**config.mk**
```make
export PLATFORM = ihp-sg13g2
export DESIGN_NAME = imem_loader
export DESIGN_NICKNAME = d
export VERILOG_FILES = /design/src/rtl/mips_pkg.sv /design/src/rtl/word_assembler.sv /design/src/rtl/imem_loader.sv
export SDC_FILE = /design/constraint.sdc
export NUM_CORES = 1
export LEC_CHECK = 0
export BUFFER_PORTS_ARGS = -buffer_cell sg13g2_buf_2
export CAP_MARGIN = 5
export CORE_ASPECT_RATIO = 0.5
export CORE_MARGIN = 35
export CORE_UTILIZATION = 55
export CTS_BUF_LIST = sg13g2_buf_4 sg13g2_buf_8 sg13g2_buf_16
export DETAILED_ROUTE_END_ITERATION = 10
export GPL_TIMING_DRIVEN = 0
export PLACE_DENSITY = 0.8
export REMOVE_ABC_BUFFERS = 1
export SYNTH_ARGS = -nofsm -noshare
export SYNTH_HDL_FRONTEND = slang
export SYNTH_HIERARCHICAL = 1
export SYNTH_SLANG_ARGS = --single-unit
```
**constraint.sdc**
```tcl
create_clock -name i_clk -period 1.67 [get_ports i_clk]
set_clock_uncertainty 0.1 [all_clocks]
set_input_delay 0.0835 -clock i_clk [delete_from_list [all_inputs] [get_ports i_clk]]
set_output_delay 0.0835 -clock i_clk [all_outputs]
set_load 0.05 [all_outputs]
```
**src/rtl/mips_pkg.sv**
```systemverilog
// Shared types and constants for the instruction-memory loader.
// Holds the loader FSM encoding and the big-endian byte-shift helper.
package mips_pkg;

    typedef enum logic [2:0] {
        IDLE   = 3'd0,
        HDR_HI = 3'd1,
        HDR_LO = 3'd2,
        DATA   = 3'd3,
        WRITE  = 3'd4,
        DONE   = 3'd5,
        ERROR  = 3'd6
    } loader_state_t;

    localparam int          WORD_BYTES = 4;
    localparam logic [31:0] ADDR_STEP  = 32'd4;

    // Append a byte at the LSB end; the first byte shifted in ends up as the MSB.
    function automatic logic [31:0] shift_in(input logic [31:0] word, input logic [7:0] b);
        return {word[23:0], b};
    endfunction

endpackage

```
**src/rtl/word_assembler.sv**
```systemverilog
// Collects four stream bytes into a big-endian 32-bit word.
// o_last_byte marks that the next shifted byte completes the word.
module word_assembler
    import mips_pkg::*;
(
    input  logic        i_clk,
    input  logic        i_reset,
    input  logic        i_clear,
    input  logic        i_shift,
    input  logic [7:0]  i_byte,
    output logic [31:0] o_word,
    output logic        o_last_byte
);

    localparam logic [1:0] LAST_IDX = 2'(WORD_BYTES - 1);

    logic [31:0] r_word;
    logic [1:0]  r_byte_idx;

    // Shift register and byte index; clear wins over shift.
    always_ff @(posedge i_clk) begin
        if (i_reset || i_clear) begin
            r_word     <= 32'd0;
            r_byte_idx <= 2'd0;
        end else if (i_shift) begin
            r_word     <= shift_in(r_word, i_byte);
            r_byte_idx <= r_byte_idx + 2'd1;
        end
    end

    assign o_word      = r_word;
    assign o_last_byte = (r_byte_idx == LAST_IDX);

endmodule

```
**src/rtl/imem_loader.sv**
```systemverilog
// Loads a length-prefixed byte stream into instruction memory as big-endian words,
// holding the CPU until the whole program has been written.
module imem_loader
    import mips_pkg::*;
#(
    parameter int          MEM_SIZE  = 256,
    parameter int          MAX_WORDS = MEM_SIZE / 4,
    parameter logic [31:0] BASE_ADDR = 32'h0
) (
    input  logic        i_clk,
    input  logic        i_reset,
    input  logic        i_start,
    input  logic [7:0]  i_in_data,
    input  logic        i_in_valid,
    output logic        o_in_ready,
    output logic        o_mem_we,
    output logic [31:0] o_mem_addr,
    output logic [31:0] o_mem_wdata,
    output logic        o_cpu_hold,
    output logic        o_load_done,
    output logic        o_load_error
);

    localparam logic [15:0] MAX_COUNT = 16'(MAX_WORDS);

    loader_state_t r_state;
    loader_state_t w_next_state;

    logic [7:0]  r_count_hi;
    logic [15:0] r_remaining;
    logic [31:0] r_addr;

    logic        w_xfer;
    logic [15:0] w_count;
    logic        w_asm_clear;
    logic        w_asm_shift;
    logic        w_last_byte;
    logic [31:0] w_word;

    assign w_xfer      = i_in_valid & o_in_ready;
    assign w_count     = {r_count_hi, i_in_data};
    assign w_asm_shift = (r_state == DATA) && w_xfer;
    assign w_asm_clear = ((r_state == HDR_LO) && w_xfer) || (r_state == WRITE);

    word_assembler u_word_assembler (
        .i_clk       (i_clk),
        .i_reset     (i_reset),
        .i_clear     (w_asm_clear),
        .i_shift     (w_asm_shift),
        .i_byte      (i_in_data),
        .o_word      (w_word),
        .o_last_byte (w_last_byte)
    );

    // FSM state register.
    always_ff @(posedge i_clk) begin
        if (i_reset) begin
            r_state <= IDLE;
        end else begin
            r_state <= w_next_state;
        end
    end

    // Next-state logic; start is only honoured in IDLE and ERROR.
    always_comb begin
        w_next_state = r_state;
        case (r_state)
            IDLE: begin
                if (i_start) w_next_state = HDR_HI;
                else         w_next_state = IDLE;
            end
            HDR_HI: begin
                if (w_xfer) w_next_state = HDR_LO;
                else        w_next_state = HDR_HI;
            end
            HDR_LO: begin
                if (!w_xfer)                   w_next_state = HDR_LO;
                else if (w_count == 16'd0)     w_next_state = DONE;
                else if (w_count > MAX_COUNT)  w_next_state = ERROR;
                else                           w_next_state = DATA;
            end
            DATA: begin
                if (w_xfer && w_last_byte) w_next_state = WRITE;
                else                       w_next_state = DATA;
            end
            WRITE: begin
                if (r_remaining == 16'd1) w_next_state = DONE;
                else                      w_next_state = DATA;
            end
            DONE:    w_next_state = IDLE;
            ERROR: begin
                if (i_start) w_next_state = HDR_HI;
                else         w_next_state = ERROR;
            end
            default: w_next_state = IDLE;
        endcase
    end

    // Length header capture, words-remaining counter and write address.
    always_ff @(posedge i_clk) begin
        if (i_reset) begin
            r_count_hi  <= 8'd0;
            r_remaining <= 16'd0;
            r_addr      <= BASE_ADDR;
        end else begin
            case (r_state)
                HDR_HI: begin
                    if (w_xfer) r_count_hi <= i_in_data;
                end
                HDR_LO: begin
                    if (w_xfer) begin
                        r_remaining <= w_count;
                        r_addr      <= BASE_ADDR;
                    end
                end
                WRITE: begin
                    r_addr      <= r_addr + ADDR_STEP;
                    r_remaining <= r_remaining - 16'd1;
                end
                default: begin
                    r_remaining <= r_remaining;
                end
            endcase
        end
    end

    // Outputs are registered from the next state so they line up with the state they describe;
    // the write word includes the byte accepted on the edge that enters WRITE.
    always_ff @(posedge i_clk) begin
        if (i_reset) begin
            o_in_ready   <= 1'b0;
            o_mem_we     <= 1'b0;
            o_mem_addr   <= BASE_ADDR;
            o_mem_wdata  <= 32'd0;
            o_cpu_hold   <= 1'b0;
            o_load_done  <= 1'b0;
            o_load_error <= 1'b0;
        end else begin
            o_in_ready   <= (w_next_state == HDR_HI) || (w_next_state == HDR_LO) ||
                            (w_next_state == DATA);
            o_mem_we     <= (w_next_state == WRITE);
            o_cpu_hold   <= (w_next_state != IDLE);
            o_load_done  <= (w_next_state == DONE);
            o_load_error <= (w_next_state == ERROR);
            if (w_next_state == WRITE) begin
                o_mem_addr  <= r_addr;
                o_mem_wdata <= shift_in(w_word, i_in_data);
            end
        end
    end

endmodule

```
==> results of run 1 <==
worst max-delay path, stage by stage (launching register included):
cell and delay (ns):
sg13g2_dfrbpq_1 0.25, sg13g2_nand3_1 0.16, sg13g2_or4_1 0.32, sg13g2_buf_4 0.12, sg13g2_nor3_2 0.17, sg13g2_nand3_1 0.17
sg13g2_a21o_1 0.15, sg13g2_a21o_1 0.11
state kept, by name, indices dropped and copies added (netlist names):
signal                       flops
o_cpu_hold                       1
o_in_ready                       1
o_load_done                      1
o_load_error                     1
o_mem_addr                      30
o_mem_wdata                     32
o_mem_we                         1
r_addr                          30
r_count_hi                       8
r_remaining                     16
r_state                          3
u_word_assembler/o_word         24
u_word_assembler/r_byte_idx      2
final timing paths:
| check | slack, ns | cells after the start | endpoint |
|---|---|---|---|
| setup / recovery | 0.02 | 7 | r_addr[22] |
| hold / removal | 0.01 | 3 | o_mem_wdata[30] |
| setup reg to reg | 0.02 | 7 | r_addr[22] |
| hold reg to reg | 0.19 | 2 | o_mem_wdata[25] |
layout make-up:
cell class | instances | area (sq um)
Fill cell | 1003 | 6270
Multi-Input combinational cell | 585 | 5330
Inverter | 13 | 74.4
Sequential cell | 150 | 7360
Timing Repair Buffer | 188 | 1780
Clock inverter | 10 | 54.4
Tie cell | 152 | 1100
Clock buffer | 49 | 1500
through the flow:
step                      area, sq um  cells  setup WS (ns)  hold WS (ns)
after floorplan                 13800    900          -1.49        0.0362
after global placement          14500    978          -2.81         0.181
after detailed placement        15100   1056         -0.616         0.183
after CTS                       17000   1129       0.000185        0.0113
after global routing            17200   1147        -0.0689        0.0252
final                           17200   1147         0.0180        0.0109
layout by cell type (no fill, tap or decap), types with 3 or more instances in the layout:
| master | n |
|---|---|
| sg13g2_nor2b_1 | 4 |
| sg13g2_buf_1 | 67 |
| sg13g2_nand3b_1 | 8 |
| sg13g2_buf_16 | 16 |
| sg13g2_nand4_1 | 11 |
| sg13g2_and3_1 | 5 |
| sg13g2_o21ai_1 | 44 |
| sg13g2_a21oi_1 | 120 |
| sg13g2_a21o_1 | 7 |
| sg13g2_or2_1 | 4 |
| sg13g2_dfrbpq_1 | 146 |
| sg13g2_and2_1 | 8 |
| sg13g2_buf_8 | 38 |
| sg13g2_inv_1 | 21 |
| sg13g2_nor2_2 | 6 |
| sg13g2_tiehi | 150 |
| sg13g2_a22oi_1 | 11 |
| sg13g2_nand2b_1 | 36 |
| sg13g2_buf_4 | 10 |
| sg13g2_nor4_1 | 8 |
| sg13g2_xor2_1 | 3 |
| sg13g2_nor3_1 | 15 |
| sg13g2_dlygate4sd3_1 | 9 |
| sg13g2_a21oi_2 | 22 |
| sg13g2_nand2_1 | 185 |
| sg13g2_dfrbpq_2 | 4 |
| sg13g2_mux2_1 | 3 |
| sg13g2_nor4_2 | 3 |
| sg13g2_a221oi_1 | 3 |
| sg13g2_nor2_1 | 43 |
| sg13g2_nor3_2 | 3 |
| sg13g2_nand3_1 | 18 |
| sg13g2_buf_2 | 97 |
power by group through the flow:
stage | Sequential, mW | Clock (mW) | Combinational (mW)
detailed placement | 4.94 | 0 | 0.196
finish | 4.90 | 4.11 | 0.236
CTS | 4.90 | 4.12 | 0.220
floorplan | 4.94 | 0 | 0.0975
global placement | 4.94 | 0 | 0.175
global route | 4.90 | 4.29 | 0.256
timing repair:
item / CTS / global route
endpoints found under the setup margin: 122 / 87
hold buffers: 9 / 0
gates resized for setup: 39 / 28
hold endpoints to repair: 34 / 0
setup buffers: 8 / 19
pin swaps: 6 / 12
layer usage:
metal | part of all wire | track usage
Metal2 | 0.55 | 0.194
Metal3 | 0.39 | 0.105
Metal4 | 0.061 | 0.00285
Metal5 | 0.00029 | 0
==> flow_results.org, run 1 <==
** Min path
- Min-Delay Startpoint :: i_reset
- The tightest min-delay check is of the input pin to flip-flop type.

** GRT
- Number of global-route vias before repair :: 6550
- Number of antenna violations at the first check in global routing :: 0
- In the global route stage, overall resource usage came out at 0.0733.
- Largest net degree at the start of global routing :: 17
- The total overflow left after global routing is 0.
- Global-route wire length before repair :: 46.2 mm

** Setup path
- Crit Path Class :: flip-flop to flip-flop
- Critical path data required time :: 1.82 ns
- Type of destination of the critical path :: flip-flop
- First element of the critical path :: r_addr[9]
- Of all nets on the critical path, the largest fanout is 7.
- The worst setup path is launched from a flip-flop.
- STA puts the critical path data arrival time at 1.80 ns.
- The worst register-to-register path begins at r_addr[9].

** Die
- From left edge to right edge, the die measures 292 um.
- The die covers 52800 sq um.
- In this run the vertical extent of the chip is 181 um.
- The core region is 23500 sq um.
- The flow inserted 0 tap cells.
- In this run the count of I/O pins placed on the die edge is 81.
- Starting density of the core :: 0.577
- Total number of placement rows :: 28

** Routing
- Vias per cell :: 5.93
- DR vias :: 6797
- Before antenna repair, the detailed router went through 5 iterations.
- The detailed router put a total of 16.9 mm of wire on Metal2.
- DR WL Metal3 :: 11.9 mm
- Summed over all nets, wire length on Metal4 after detailed routing comes to 1.86 mm.
- In this run the remaining antenna-violating nets after routing total 0.
- For this block, the routed nets add up to 30.7 mm of wire.
- For this block, the initial DRC count from the detailed router was 507.
- Post-DR wirelength/cell :: 26.8 um
- # DRC :: 0

** STA
- The number of max-fanout violations in the final report came to 1.
- For the pin with the worst max-slew slack, the measured transition is 0.343 ns.
- Of the available clock period, the critical path in the final layout requires 0.989.
- Count of endpoints failing setup in the final report :: 0
- Static timing analysis puts the maximum clock frequency at 605 MHz.
- Final-layout setup total negative slack :: 0 ns
- Number of hold-slack violations in the final timing report :: 0
- The number of max-slew violations in the final report came to 0.
- Counting I/O delays and the setup requirement, the final critical path takes 1.65 ns.
- Headroom to the max-slew limit :: 0.863

** Job
- Maximum capacitance violations :: 0

** Clock tree
- Clock Path Buffers :: 3
- TritonCTS clock tree :: done
- The H-tree generated during clock tree synthesis spans 5 levels.
- Total clock buffers created by CTS :: 49
- Clock tree synthesis found a total of 150 sinks.
- Clk pin slew, worst setup/hold paths :: 0.03 ns
- Clock latency on the worst-skew pair, taken at its later pin, is 0.36 ns.
- Root buffer cell :: sg13g2_buf_8

** Power and ir drop
- Worst voltage drop across the vdd grid :: 8420 uV
- Combinational cell fraction of total power :: 0.025
- Post-route total power :: 9.25 mW
- The share of total power dissipated in the clock network is 0.445.
- The share of total power dissipated in sequential elements is 0.530.
- Internal :: 7.81 mW
- Switching share of power :: 0.155
- For this design the static power due to leakage is 512 nW.
- PD cells :: 538 nW/um^2
- In this run the power spent charging and discharging nets is 1.44 mW.

** Outcome
- The checks that failed: max-fanout violations.
- The run finished, with violations left.

** Yosys
- Synth Instances :: 820
- Count of synthesis-stage warnings from yosys :: 4
- In this run the mean area of a mapped cell was 16.5 sq um.
- Post-synthesis cell area :: 13500 sq um

** Finish
- Final core utilization :: 0.733
- Synthesis-to-layout area growth :: 27.0%
- Antenna cell count :: 0
- In the final design database the tool counted 1151 nets.
- Fraction of layout instances using a drive strength above 1 :: 0.182

** Placed design
- DP HPWL :: 22.1 mm
- Final RePlAce weighted congestion :: 0.474
- Port Buffers :: 78
No activity file was read; power rests on OpenSTA's default activity.
==> run 2, diff against run 1 <==
==> constraint.sdc (replaced) <==
create_clock -name i_clk -period 1.67 [get_ports i_clk]
set_clock_uncertainty 0.1 [all_clocks]
set_input_delay 0.167 -clock i_clk [delete_from_list [all_inputs] [get_ports i_clk]]
set_output_delay 0.167 -clock i_clk [all_outputs]
set_load 0.05 [all_outputs]
==> flow_results.org, run 2 (synthesized netlist as in run 1, its figures left out) <==
** Outcome
- The flow ran to the end, but the final reports show violations.
- Failing checks :: max-fanout violations

** Clock tree
- Clock tree synthesis inserted a total of 49 buffers.
- TritonCTS built the clock tree.
- Number of levels in the clock H-tree :: 5
- The clock passes through at most 3 buffers.
- Clock tree synthesis selected as its root buffer the cell sg13g2_buf_8.
- Clk pin slew, worst setup/hold paths :: 0.03 ns
- Insertion delay to the later sink of the worst-skew pair :: 0.36 ns
- Clock sink total :: 150

** Finish
- Post-layout nets :: 1154
- The library cell used most frequently in the layout, excluding fill and tap cells, is sg13g2_nand2_1.
- Multi-input logic area :: 5330 sq um
- The register with the most flip-flops in the final layout is o_mem_wdata.
- Summing all flip-flop and latch instances after layout gives 7360 sq um.
- Final Non-Filler Cells :: 1150
- Synthesis-to-layout area growth :: 27.1%
- Of the cells placed in the final design, the portion with a size suffix greater than 1 is 0.181.
- Antenna cell count :: 0
- The register with the most flip-flops in the layout has 32 of them.
- Registers with the most flip-flops :: o_mem_wdata: 32 flops, o_mem_addr: 30 flops, r_addr: 30 flops
- Leaving out fill and tap cells, the most frequent cells in the layout are sg13g2_nand2_1 (185), sg13g2_tiehi (150), sg13g2_dfrbpq_1 (146).
- After filler insertion, the fill cell instance count of the layout stands at 1006.

** Routing
- Vias per cell :: 5.94
- In this run the remaining antenna-violating nets after routing total 0.
- For this run, design rule violations remaining after detail routing come to 0.
- DR pass1 iterations :: 5
- Post-DR wirelength/cell :: 26.7 um
- For this block, the routed nets add up to 30.7 mm of wire.
- Number of DRC violations after detailed-routing iteration 0 :: 516
- DR vias :: 6829

** GRT
- The number of antenna violations at the first check in global routing is 0.
- The first global-routing pass estimated 46.0 mm of wire.
- Largest net degree at the start of global routing :: 17
- For this run, the total global-route usage over all layers was measured as 0.0731.
- Summed over all layers, the global routing overflow is 0.
- Number of global-route vias before repair :: 6534

** Setup path
- The worst setup path is launched from a flip-flop.
- Along the worst path, the maximum fanout reaches 7.
- Data on the critical path arrives at its endpoint at 1.81 ns.
- Type of destination of the critical path :: flip-flop
- In this run the critical register-to-register path is captured at r_addr[22].
- Cell depth of the worst flop-to-flop path :: 7
- The worst register-to-register path has a setup slack of 0.01 ns.
- The worst register-to-register path begins at r_addr[9].
- On the critical path, the stage with the largest delay is an instance of sg13g2_or4_1.
- The critical path goes through nand3_1, or4_1, buf_4, nor3_2, nand3_1, a21o_1, a21o_1.
- For the worst setup path, the data required time is 1.82 ns.
- The setup path with the least slack is of type flip-flop to flip-flop.
- For this run, the slowest stage of the critical path takes 0.32 ns.

** STA
- The smallest clock period supported by the final layout is computed as 1.66 ns.
- Setup slack on the critical path of the routed design comes to 0.0126 ns.
- Worst-Margin Slew :: 0.328 ns
- Final Cycle Share :: 0.992
- Setup violations remaining at the end of the flow were counted as 0.
- The number of max-fanout violations in the final report was 1.
- Summed over all failing endpoints, the final setup total negative slack is 0 ns.
- The number of max-slew violations in the final report came to 0.
- Headroom to the max-slew limit came out at 0.869.
- The hold violation total from the final report is 0.
- Hold timing on the final database bottoms out at a slack of 0.0634 ns.
- Peak Freq :: 603 MHz

** Die
- CORE AREA :: 23500 sq um
- Die Footprint :: 52800 sq um
- Total number of placement rows :: 28
- For this configuration, the core starts out at a cell density of 0.577.
- DIE HEIGHT :: 181 um
- Tapcells inserted :: 0
- During I/O placement, the number of pins put on the boundary was 81.
- X dimension of the die :: 292 um

** Placed design
- Detailed placement finished with a half-perimeter wire length of 22.1 mm.
- Counting tap cells, the placed design contains a total of 1056 instances.
- Setup slack after placement :: -0.616 ns
- Port Buffers :: 78
- Final RePlAce weighted congestion :: 0.474

** Min path
- The min-delay analysis places its worst path in the category input pin to flip-flop.
- The worst hold path was traced through 3 stages.
- The worst hold path terminates at o_mem_addr[17].
- The startpoint identified for the worst hold timing path is i_reset.

** Power and ir drop
- The design draws 9.26 mW.
- VDD sags by at most 8420 uV.
- Power spread over the standard cell area amounts to 538 nW/um^2.
- Leakage component of the power :: 510 nW

** Job
- Maximum capacitance violations :: 0
==> run 2: cell count changes in the layout (fill, tap and decap cells not counted), sizes merged <==
| cell | previous run | this run |
|---|---|---|
| buf | 228 | 232 |
| dlygate4sd3 | 9 | 8 |
==> run 2: how the worst max path moves through the flow <==
stage	from	end	slack, ns
after global placement	r_state[2]	o_load_error	-2.81
after global routing	r_addr[9]	r_addr[22]	-0.07
after detailed placement	r_state[2]	r_addr[28]	-0.62
after CTS	r_state[2]	r_addr[30]	0.0002
after floorplan	o_in_ready	o_mem_addr[10]	-1.49
final	r_addr[9]	r_addr[22]	0.01
==> run 2: routing by layer <==
layer   up-vias  track usage  wire length [um]  part of all wire
Metal2     3127        0.193             16900              0.55
Metal5        -            0                41            0.0013
Metal4        8      0.00285              1850             0.060
Metal1     3394            -                 -                 -
Metal3      300        0.105             11900              0.39
==> run 2: timing repair <==
item	in CTS	in global routing
pin swaps	6	12
hold buffers	8	0
setup buffers	8	23
endpoints found under the setup margin	122	87
gates resized for setup	39	27
hold endpoints to repair	30	0
==> run 2: where the power goes <==
part           total (mW)  switching (mW)  internal, mW
Sequential           4.90          0.0115          4.89
Clock                4.12            1.27          2.85
Combinational       0.236           0.168        0.0682
==> run 2: per-stage QoR <==
stage,instance area (sq um),util
floorplan,13800,-
global placement,14500,0.619
CTS,16900,0.722
finish,17200,0.733
global route,17200,0.733
detailed placement,15100,0.643
==> run 2: layout make-up <==
class / count / share of cell area
clock buffer: 49 / 0.0874
clock inverter: 10 / 0.00316
inverter: 13 / 0.00432
multi-input combinational: 585 / 0.310
sequential: 150 / 0.427
tie: 152 / 0.0641
timing repair buffer: 191 / 0.104
==> run 2: critical path: cells and delay by family (launching register included) <==
kind	cells	cell delay (ns)
simple gates	4	0.81
compound gates	2	0.26
flops	1	0.25
buf+inv	1	0.12
==> run 3, diff against run 2 <==
--- a/config.mk
+++ b/config.mk
@@ -7,13 +7,16 @@
 export LEC_CHECK = 0
 export BUFFER_PORTS_ARGS = -buffer_cell sg13g2_buf_2
 export CAP_MARGIN = 5
+export CELL_PAD_IN_SITES_DETAIL_PLACEMENT = 1
+export CELL_PAD_IN_SITES_GLOBAL_PLACEMENT = 1
 export CORE_ASPECT_RATIO = 0.5
 export CORE_MARGIN = 35
-export CORE_UTILIZATION = 55
+export CORE_UTILIZATION = 48
 export CTS_BUF_LIST = sg13g2_buf_4 sg13g2_buf_8 sg13g2_buf_16
 export DETAILED_ROUTE_END_ITERATION = 10
 export GPL_TIMING_DRIVEN = 0
-export PLACE_DENSITY = 0.8
+export HOLD_SLACK_MARGIN = 0.02
+export PLACE_DENSITY_LB_ADDON = 0.1
 export REMOVE_ABC_BUFFERS = 1
 export SYNTH_ARGS = -nofsm -noshare
 export SYNTH_HDL_FRONTEND = slang
==> flow_results.org, run 3 (synthesized netlist as in run 1, its figures left out) <==
** Outcome
- The run finished, with violations left.
- Failing checks :: max-fanout violations

** Routing
- The pre-antenna-repair detailed-routing pass consisted of 7 iterations.
- For this block, the initial DRC count from the detailed router was 296.
- Post-DR wirelength/cell :: 28.5 um
- DR vias :: 6603
- # DRC :: 0
- Vias per cell :: 5.74
- Summed over all layers, the routed wires come to 32.8 mm.
- Residual antenna-violating net count after detailed routing :: 0

** Die
- X dimension of the die :: 308 um
- Starting density of the core :: 0.504
- CORE AREA :: 26900 sq um
- Tap insertion was completed with 0 tapcells.
- Row generation in the floorplan step produced 30 rows.
- DIE HEIGHT :: 189 um
- During I/O placement, the number of pins put on the boundary was 81.
- Die Footprint :: 58100 sq um

** Setup path
- The number of buffers and inverters on the critical path is 0.
- Crit Path Class :: flip-flop to flip-flop
- Flop-to-flop setup slack :: 0.04 ns
- Highest cell delay on the worst timing path :: 0.25 ns
- Along the worst path, the maximum fanout reaches 7.
- Data on the critical path is required at its endpoint by 1.82 ns.
- Traced cell by cell, the critical path runs through and4_1, nand4_1, nor3_2, nand4_1, a21o_1, a21o_1.
- The worst register-to-register path has a depth of 6.
- STA classifies the critical path startpoint as a flip-flop.
- CP delay by family, top :: simple AND/OR/NAND/NOR gates
- The worst setup path is captured at a flip-flop.
- The slowest stage of the critical path belongs to the cell sg13g2_and4_1.
- The endpoint identified for the worst register-to-register timing path is r_addr[29].
- Data arrives at the worst endpoint at 1.77 ns.
- The startpoint identified for the worst register-to-register timing path is r_addr[20].

** Job
- Maximum capacitance violations :: 0

** GRT
- Number of antenna violations at the first check in global routing :: 0
- For this run, global-route usage on Metal3 was measured as 0.109.
- For this run, the total global-route usage over all layers was measured as 0.0714.
- Overflow left after global routing :: 0
- GRT Metal2 Usage :: 0.183
- Entering global routing, the biggest net connects 17 pins.
- The first global-routing pass estimated 49.0 mm of wire.
- The number of global-route vias before repair came to 6756.
- For this run, global-route usage on Metal4 was measured as 0.
- Layer with the highest usage after global routing :: Metal2

** STA
- Worst-Margin Slew :: 0.319 ns
- Max-slew violation count :: 0
- Setup violations remaining at the end of the flow were counted as 0.
- Final-layout setup total negative slack :: 0 ns
- Number of max-fanout violations in the final report :: 1
- Final critical delay including setup and external delays :: 1.63 ns
- Across all hold checks on the routed design, the worst slack comes to 0.0857 ns.
- Static timing analysis puts the maximum clock frequency at 615 MHz.
- Headroom to the max-slew limit :: 0.873
- The hold violation total from the final report is 0.
- Setup slack closes at 0.0449 ns.
- Dividing the final minimum period by the clock period gives 0.973.

** Min path
- Count of cells along the worst hold path :: 4
- The tightest min-delay check is of the input pin to flip-flop type.
- The path with the worst hold slack has its endpoint at o_in_ready.
- The startpoint identified for the worst hold timing path is i_start.

** Clock tree
- At the later pin of the worst-skew pair, clock insertion delay measures 0.37 ns.
- Number of levels in the clock H-tree :: 5
- Clock Path Buffers :: 3
- Counting the buffers created by CTS gives 49.
- Clock sink total :: 150
- TritonCTS built the clock tree.
- After clock tree synthesis, the clock-pin slew on the worst setup and hold paths is 0.03 ns.
- Root buffer cell :: sg13g2_buf_8

** Placed design
- Timing analysis after detailed placement gives a worst setup slack of -0.870 ns.
- Detailed placement finished with a half-perimeter wire length of 23.4 mm.
- Final RePlAce weighted congestion :: 0.491
- The placed instances occupy a cell area of 15100 sq um.
- Input and output buffers added on the ports amount to 78.

** Finish
- Registers with the most flip-flops :: o_mem_wdata: 32 flops, o_mem_addr: 30 flops, r_addr: 30 flops
- Synthesis-to-layout area growth :: 27.9%
- Biggest register :: o_mem_wdata
- Leaving out fill and tap cells, the most frequent cells in the layout are sg13g2_nand2_1 (184), sg13g2_tiehi (150), sg13g2_dfrbpq_1 (146).
- The repair_antennas step left the layout with diodes totalling 0.
- Number of flip-flops under the largest register name :: 32
- Fraction of layout instances using a drive strength above 1 :: 0.185
- The library cell used most frequently in the layout, excluding fill and tap cells, is sg13g2_nand2_1.
- At the end of the flow, the number of nets in the layout was 1155.
- Area of all placed cells without fillers :: 17300 sq um

** Power and ir drop
- PD cells :: 537 nW/um^2
- Clock group share of total power :: 0.449
- Summing internal, switching and leakage power gives 9.31 mW.
- Of the total power, registers draw 0.526.
- Switching power :: 1.50 mW
- Worst voltage drop across the vdd grid :: 11200 uV
- Switching share of power :: 0.161
- The share of total power dissipated in combinational logic is 0.025.
- Internal power comes to 7.81 mW.
- Leakage component of the power :: 580 nW
[run 3: cell types whose count changed in the layout (fill, tap and decap cells not counted), moves of 2 or more]
| cell | delta |
|---|---|
| sg13g2_or2_1 | +2 |
| sg13g2_buf_8 | +4 |
| sg13g2_or2_2 | -2 |
| sg13g2_buf_1 | -9 |
| sg13g2_buf_4 | +7 |
[run 3: cell type report]
cell class              count  area, sq um
tie cells                 152         1100
clock buffers              49         1500
repair buffers            192         1910
clock inverters            10         54.4
multi-input cells         585         5330
fillers                  1759         9560
flip-flops and latches    150         7360
inverters                  13         72.6
[run 3: what timing repair did]
item,in CTS,in global routing
gates resized for setup,56,29
hold buffers,8,0
setup buffers,11,22
endpoints found under the setup margin,118,96
hold endpoints to repair,30,0
pin swaps,4,11
[run 3: how the worst max path moves through the flow]
stage | from | endpoint | slack (ns) | cells past startpoint
after CTS | r_state[2] | u_word_assembler/r_byte_idx[1] | -0.007 | 10
final | r_addr[20] | r_addr[29] | 0.04 | 6
after global routing | r_addr[12] | r_addr[22] | -0.05 | 8
after floorplan | o_in_ready | o_mem_addr[10] | -1.49 | 6
after global placement | r_state[2] | o_load_error | -3.00 | 6
after detailed placement | r_state[2] | o_mem_wdata[30] | -0.87 | 14
[run 3: through the flow]
| step | instances | util |
|---|---|---|
| final | 1151 | 0.644 |
| after global routing | 1151 | 0.644 |
| after CTS | 1131 | 0.634 |
| after detailed placement | 1056 | 0.562 |
| after global placement | 978 | 0.540 |
| after floorplan | 900 | - |
[run 3: worst register-to-register path, stage by stage, from the launching register on]
cell	delay [ns]
sg13g2_dfrbpq_1	0.24
sg13g2_and4_1	0.25
sg13g2_nand4_1	0.22
sg13g2_nor3_2	0.21
sg13g2_nand4_1	0.20
sg13g2_a21o_1	0.17
sg13g2_a21o_1	0.12
[run 3: layer usage]
layer   wire length (um)  vias up
Metal5                52        -
Metal4               551        4
Metal3             13500      126
Metal2             18800     3072
Metal1                 -     3401
[run 3: power by group through the flow]
stage / Sequential [mW] / Combinational [mW] / Clock, mW
after floorplan: 4.94 / 0.0975 / 0
after global placement: 4.94 / 0.177 / 0
after detailed placement: 4.94 / 0.199 / 0
after CTS: 4.90 / 0.215 / 4.20
after global routing: 4.90 / 0.257 / 4.38
final: 4.90 / 0.232 / 4.18
